`src/rtl/jtdd_obj_romrq.sv`:
```
// Object ROM read responder: serves 16-bit object-engine reads from a
// 2-line cache of 32-bit SDRAM words, fetching on a miss.
//
// Ports:
//   clk, rst        clock, asynchronous active-high reset
//   addr, addr_ok   word address and request valid from the object engine
//   dout, data_ok   registered word for the current addr and its ok flag
//   sdram_addr      22-bit SDRAM word address, always even
//   sdram_req       fetch request, held until sdram_ack
//   sdram_ack       one-cycle pulse: request accepted
//   sdram_dok       one-cycle pulse: sdram_din valid
//   sdram_din       fetched data, [15:0] even word, [31:16] odd word
//
// Optional feature macro: JTDD_OBJ_ROMRQ_PREFETCH_EN
//   When defined, each demand fill is followed by one prefetch of the
//   next line (tag+1) into the line that was not just filled.
module jtdd_obj_romrq #(
  parameter int          AW     = 19,
  parameter logic [21:0] OFFSET = 22'h0
) (
  input  logic          clk,
  input  logic          rst,
  input  logic [AW-1:0] addr,
  input  logic          addr_ok,
  output logic [15:0]   dout,
  output logic          data_ok,
  output logic [21:0]   sdram_addr,
  output logic          sdram_req,
  input  logic          sdram_ack,
  input  logic          sdram_dok,
  input  logic [31:0]   sdram_din
);

  localparam int TW = AW - 1;

  typedef enum logic [1:0] {
    IDLE,
    REQ,
    WAIT
  } state_t;

  state_t st, nxt;

  logic [1:0]          valid;
  logic [1:0][TW-1:0]  tags;
  logic [1:0][31:0]    lines;
  logic                ptr;
  logic [TW-1:0]       miss_tag;
  logic [TW-1:0]       req_tag;
  logic [TW-1:0]       issue_tag;
  logic [21:0]         issue_addr;

  logic        hit0, hit1, hit;
  logic        miss;
  logic        issue;
  logic        fill;
  logic        fill_line;
  logic [31:0] sel;
  logic [15:0] word;

`ifdef JTDD_OBJ_ROMRQ_PREFETCH_EN
  logic          pf_pend;
  logic [TW-1:0] pf_tag;
  logic          pf_line;
  logic          in_pf;
  logic          pf_cached;
  logic          pf_issue;
`endif

  assign req_tag = addr[AW-1:1];

  assign hit0 = valid[0] && (tags[0] == req_tag);
  assign hit1 = valid[1] && (tags[1] == req_tag);
  assign hit  = addr_ok && (hit0 || hit1);
  assign miss = addr_ok && !hit;

  assign sel  = hit0 ? lines[0] : lines[1];
  assign word = addr[0] ? sel[31:16] : sel[15:0];

  assign sdram_req = (st == REQ);

`ifdef JTDD_OBJ_ROMRQ_PREFETCH_EN
  assign pf_cached = (valid[0] && (tags[0] == pf_tag))
                  || (valid[1] && (tags[1] == pf_tag));
  assign issue_tag = pf_issue ? pf_tag : req_tag;
`else
  assign issue_tag = req_tag;
`endif

  // 22-bit sum wraps naturally modulo 2^22
  assign issue_addr = OFFSET + 22'({issue_tag, 1'b0});

  // An empty line is always preferred over evicting a live one
  always_comb begin
    if (!valid[0]) begin
      fill_line = 1'b0;
    end else if (!valid[1]) begin
      fill_line = 1'b1;
    end else begin
      fill_line = ptr;
    end
`ifdef JTDD_OBJ_ROMRQ_PREFETCH_EN
    if (in_pf) fill_line = pf_line;
`endif
  end

  always_comb begin
    nxt   = st;
    issue = 1'b0;
    fill  = 1'b0;
`ifdef JTDD_OBJ_ROMRQ_PREFETCH_EN
    pf_issue = 1'b0;
`endif
    unique case (st)
      IDLE: begin
        if (miss) begin
          issue = 1'b1;
          nxt   = REQ;
        end
`ifdef JTDD_OBJ_ROMRQ_PREFETCH_EN
        else if (pf_pend && !pf_cached) begin
          pf_issue = 1'b1;
          issue    = 1'b1;
          nxt      = REQ;
        end
`endif
      end
      REQ: begin
        if (sdram_ack) begin
          if (sdram_dok) begin
            fill = 1'b1;
            nxt  = IDLE;
          end else begin
            nxt  = WAIT;
          end
        end
      end
      WAIT: begin
        if (sdram_dok) begin
          fill = 1'b1;
          nxt  = IDLE;
        end
      end
      default: nxt = IDLE;
    endcase
  end

  always_ff @(posedge clk or posedge rst) begin
    if (rst) begin
      st         <= IDLE;
      valid      <= '0;
      tags       <= '0;
      lines      <= '0;
      ptr        <= 1'b0;
      miss_tag   <= '0;
      sdram_addr <= '0;
      data_ok    <= 1'b0;
      dout       <= '0;
    end else begin
      st      <= nxt;
      data_ok <= hit;
      if (hit) dout <= word;
      if (issue) begin
        miss_tag   <= issue_tag;
        sdram_addr <= issue_addr;
      end
      if (fill) begin
        valid[fill_line] <= 1'b1;
        tags[fill_line]  <= miss_tag;
        lines[fill_line] <= sdram_din;
        ptr              <= ~ptr;
      end
    end
  end

`ifdef JTDD_OBJ_ROMRQ_PREFETCH_EN
  // Pending prefetch lives for one IDLE cycle; a demand miss there wins
  always_ff @(posedge clk or posedge rst) begin
    if (rst) begin
      pf_pend <= 1'b0;
      pf_tag  <= '0;
      pf_line <= 1'b0;
      in_pf   <= 1'b0;
    end else begin
      if (st == IDLE) pf_pend <= 1'b0;
      if (issue) in_pf <= pf_issue;
      if (fill) begin
        in_pf <= 1'b0;
        if (!in_pf) begin
          pf_pend <= 1'b1;
          pf_tag  <= miss_tag + 1'b1;
          pf_line <= ~fill_line;
        end
      end
    end
  end
`endif

endmodule

```
`config.mk`:
```
export PLATFORM = ihp-sg13g2
export DESIGN_NAME = jtdd_obj_romrq
export DESIGN_NICKNAME = d
export VERILOG_FILES = /design/src/rtl/jtdd_obj_romrq.sv
export SDC_FILE = /design/constraint.sdc
export NUM_CORES = 1
export LEC_CHECK = 0
export ABC_AREA = 1
export BUFFER_PORTS_ARGS = -buffer_cell sg13g2_buf_2
export CAP_MARGIN = 30
export CORE_MARGIN = 25
export CORE_UTILIZATION = 45
export DETAILED_ROUTE_END_ITERATION = 10
export PLACE_DENSITY = 0.66
export SYNTH_ARGS = -nofsm -noshare
export SYNTH_HDL_FRONTEND = slang
export SYNTH_SLANG_ARGS = --single-unit
```
`constraint.sdc`:
```
create_clock -name clk -period 3.9 [get_ports clk]
set_input_delay 0.78 -clock clk [delete_from_list [all_inputs] [get_ports clk]]
set_output_delay 0.78 -clock clk [all_outputs]
set_load 0.02 [all_outputs]
```
# ---- Yosys cells after proc, flatten, opt, wreduce, memory -nomap -nowiden
# Index checks and enable logic that the tools add are counted.
dict set report op_classes {
  n_lt_le_gt_ge 2
  eq_ne 7
  mux 22
  n_bitwise 2
  n_reduce_logical 9
}
# operator count
set ops {}
lappend ops {{$bwmux 64} 1}
lappend ops {{$mux 32} 2}
lappend ops {{$bwmux 36} 1}
lappend ops {{$eq 18x18->1} 2}
lappend ops {{$demux 32 s1} 1}
lappend ops {{$demux 18 s1} 1}
lappend ops {{$mux 18} 1}
lappend ops {{$mux 16} 1}
lappend ops {{$mux 2} 4}
lappend ops {{$mux 1} 7}
lappend ops {{$pmux 2 s3} 1}
lappend ops {{$logic_and 1x1->1} 5}
lappend ops {{$ne 2x2->1 const B} 2}
lappend ops {{$reduce_and 3->1} 1}
lappend ops {{$eq 2x1->1 const B} 1}
lappend ops {{$eq 2x2->1 const B} 1}
lappend ops {{$logic_not 2->1} 1}
lappend ops {{$lt 1x2->1 const B} 1}
lappend ops {{$ne 2x1->1 const B} 1}
lappend ops {{$or 2x2->2} 1}
lappend ops {{$pmux 1 s2} 1}
lappend ops {{$demux 1 s1} 1}
lappend ops {{$ge 1x1->1 const B} 1}
lappend ops {{$logic_not 1->1} 1}
lappend ops {{2 further kinds} 2}
dict set report word_totals {
  reg_bits 140
  output_inout_bits 40
}

# ---- Depth between registers and ports, before layout
dict set report depth {
  depth_word 8
  mapped_depth 15
}

# ---- Least setup slack after synthesis
# No wires, ideal clock.
dict set report synth_path {
  path_type {input to register}
  from {input port addr[18]}
  to {register dout[0]}
  setup_time_ps 117
  t_arrival_ps 1635
  t_required_ps 3783
  path_slack_ps 2148
  stages 13
  n_path_buf 2
  cell_sequence {inv_2 nor2_1 nor2_1 nand2_1 nor2_1 nand2_1 nor2_2 nand2_1 buf_4 a21oi_2 buf_8 nand2_1 nand2_1}
}
dict set report synth_between {
  elab_chain_cells 4
  elab_cells_between_ends 8
  cone_classes {eq/ne: 2; mux: 2; reduce/logical: 4}
}
# item line_no
set synth_lines {}
lappend synth_lines {{start: declaration} 23} ;# input logic [AW-1:0] addr,
lappend synth_lines {{$eq 18x18->1, on equally long branches} {72, 73}}
lappend synth_lines {{$logic_and 1x1->1, on equally long branches} {72, 73}}
lappend synth_lines {{$mux 32 / $logic_or 1x1->1 (equally long branches)} {77, 74}}
lappend synth_lines {{$mux 16 / $logic_and 1x1->1 (equally long branches)} {78, 74}}
lappend synth_lines {{end signal: assignment} 162} ;# if (hit) dout <= word;
lappend synth_lines {{end: declaration} 25} ;# output logic [15:0] dout,
# Parallel ways exist; a longest one is shown, timed or not.
# A chain may end at the register's enable or synchronous reset.

# ---- Final worst setup path
dict set report layout_path {
  from {input port addr[16]}
  to {register dout[2]}
}
# Same word-level chain as after synthesis.

==> impl_metrics.tcl <==
set metrics [dict create \
    instances_no_fill 1094 \
    die_w_um 219 \
    finalHoldViolations 0 \
    cap_violations 0 \
    die_height_um 219 \
    gp_congestion 0.517 \
    place_worst_setup_slack_ns 1.43 \
    setup_ws_ns 1.81 \
    path_max_fanout 8 \
    rrSetupSlack_ns 2.07 \
    clock_skew_ns 0.0282 \
    crit_type "in -> reg" \
    numCtsBuffers 49 \
    rsz0062_at_grt "false" \
    cts-root-buf "buf_8" \
    die_area_um2 48100 \
    use_metal4 0.000366 \
    clkTransAtPathRegs_ns 0.02 \
    grt-busiest-layer "Metal2" \
    status "complete, but fails checks" \
    drive_gt1_frac 0.136 \
    synth_common_cells "nand2_1, dfrbpq_1, inv_1" \
    cts_setup_buffers 0 \
    yosysWarnings 1 \
    timing.hold.ws_ns 0.281 \
    syn_area_per_cell_um2 14.3 \
    drv_slew 0 \
    r2r_start "st[0]" \
    fmax_mhz 479 \
    cts-hold-fix-buffers 0 \
    insertion_delay_ns 0.38 \
    cp-startpoint "addr[16]" \
    row_count 44 \
    finalCritPeriodShare 0.535 \
    core_um2 28100 \
    io_buffers 91 \
    cts_htree_levels 5 \
    synth_cell_types 28 \
    start_util 0.460 \
    mappedNetlistArea_um2 12900 \
    cts_tree "done" \
    yosysTopAreaCell "dfrbpq_1" \
    crit_path_end_kind "flop" \
    use_metal2 0.179 \
    io_pins 96 \
    hp-start "ptr" \
    cts_sinks 140 \
    gr-total-overflow 0 \
    hp-class "reg -> reg" \
    grt_pass1_vias 6462 \
    place_inst 1033 \
    gr-usage-metal3 0.122 \
    synth_most_common_cell "nand2_1" \
    wirelength_um 26500 \
    slew_headroom 0.741 \
    syn_to_final_growth_pct 19.8 \
    drtIter0Drc 321 \
    grt_max_degree 17 \
    nWellTaps 0 \
    drc 0 \
    setup_violations 0 \
    final_core_util 0.551 \
    ys_seq_elements 140 \
    track_usage 0.0739 \
    wl_per_cell_um 24.2 \
    worstPathRequired_ns 4.15 \
    violations "fanout limit" \
    diodes 0 \
    start_kind "input port" \
    seq_area_frac_synth 0.531 \
    period_minus_slack_ns 2.09 \
    post_cts_resized 0 \
    grt_pass1_wl_um 41200 \
    ys.flop_type "dfrbpq_1" \
    drv_fanout 1 \
    setup_tns_ns 0 \
    leakage_nw 877 \
    clock_path_buffers 3 \
    final_nets 1140 \
    viasPerCell 5.71 \
    vdd_drop_max_mv 8.07 \
    antenna_found_initial 0 \
    post-dp-hpwl_um 21000 \
    synth_top_cell_area_share 0.531 \
    syn_inst 906 \
    cp.arrival_ns 2.34 \
    synth_area_leaders "dfrbpq_1, nand2_1, o21ai_1, nand3_1, inv_1" \
    worstMarginPinSlew_ns 0.649 \
    vias 6243 \
    firstDrtPassIters 5 \
    pwr_density_cell_nw_per_um2 363 \
    ant_nets 0 \
]
power breakdown:
part           internal (mW)  switching, mW
registers               2.70          0.229
logic                  0.398          0.559
clock network           1.22          0.507
total                   4.32           1.30
layer usage:
metal   routed length (um)  share of wire  vias to the layer above
Metal2               13700           0.52                     2810
Metal1                   -              -                     3310
Metal3               12100           0.46                      118
Metal4                 622          0.023                        5
Metal5                  23        0.00087                        -
cell usage in the layout, fill, tap and decap left out, drive strengths merged, types with 2 or more instances in the layout:
cell	netlist	final
a21oi	9	9
a22oi	7	7
and2	2	2
buf	47	220
dfrbpq	140	140
inv	139	151
nand2	251	251
nand2b	26	26
nand3	89	89
nand3b	3	3
nand4	7	7
nor2	46	46
nor2b	8	8
nor3	8	8
o21ai	108	108
tielo	1	4
xnor2	5	5
xor2	7	7
per-stage QoR:
step / instance area (um^2) / total power, mW
after floorplan: 12900 / 3.58
after global placement: 13900 / 3.87
after detailed placement: 13900 / 3.90
after CTS: 15500 / 5.64
after global routing: 15500 / 5.89
final: 15500 / 5.62
cell families after synthesis:
logic type | count (synthesis) | synth area share
simple gates | 442 | 0.272
buf+inv | 186 | 0.0934
flops | 140 | 0.531
compound gates | 125 | 0.0896
xor+xnor | 12 | 0.0135
other cells | 1 | 0.000562
worst paths after layout:
| path | cells past startpoint | endpoint |
|---|---|---|
| max | 13 | dout[2] |
| max in group asynchronous | 6 | dout[2] |
| min reg2reg | 1 | ptr |
| min | 1 | ptr |
| min in group asynchronous | 2 | tags[15] |
| max reg2reg | 12 | lines[18] |
registers in the layout, indices dropped and copies added, names as in the netlist:
register,cells
st,2
lines,64
dout,16
data_ok,1
miss_tag,18
valid,2
tags,36
ptr,1
cell type report:
class / count / area [um^2]
clock buffer: 49 / 1500
inverter: 139 / 766
sequential: 140 / 6860
multi-input combinational: 579 / 4840
clock inverter: 12 / 65.3
fill: 1607 / 12600
tie: 4 / 29.0
timing repair buffer: 171 / 1410
critical path, cell delays in order:
cell and delay, ns:
buf_2 0.08, xnor2_1 0.15, nand2_1 0.10, nor2_1 0.07, nand2_1 0.07, nor2_2 0.17
nand2_1 0.17, buf_1 0.16, a21oi_2 0.09, buf_1 0.17, buf_1 0.19, nand2_1 0.10
nand2_1 0.04
Note: power is estimated with default switching activity, not from simulation.
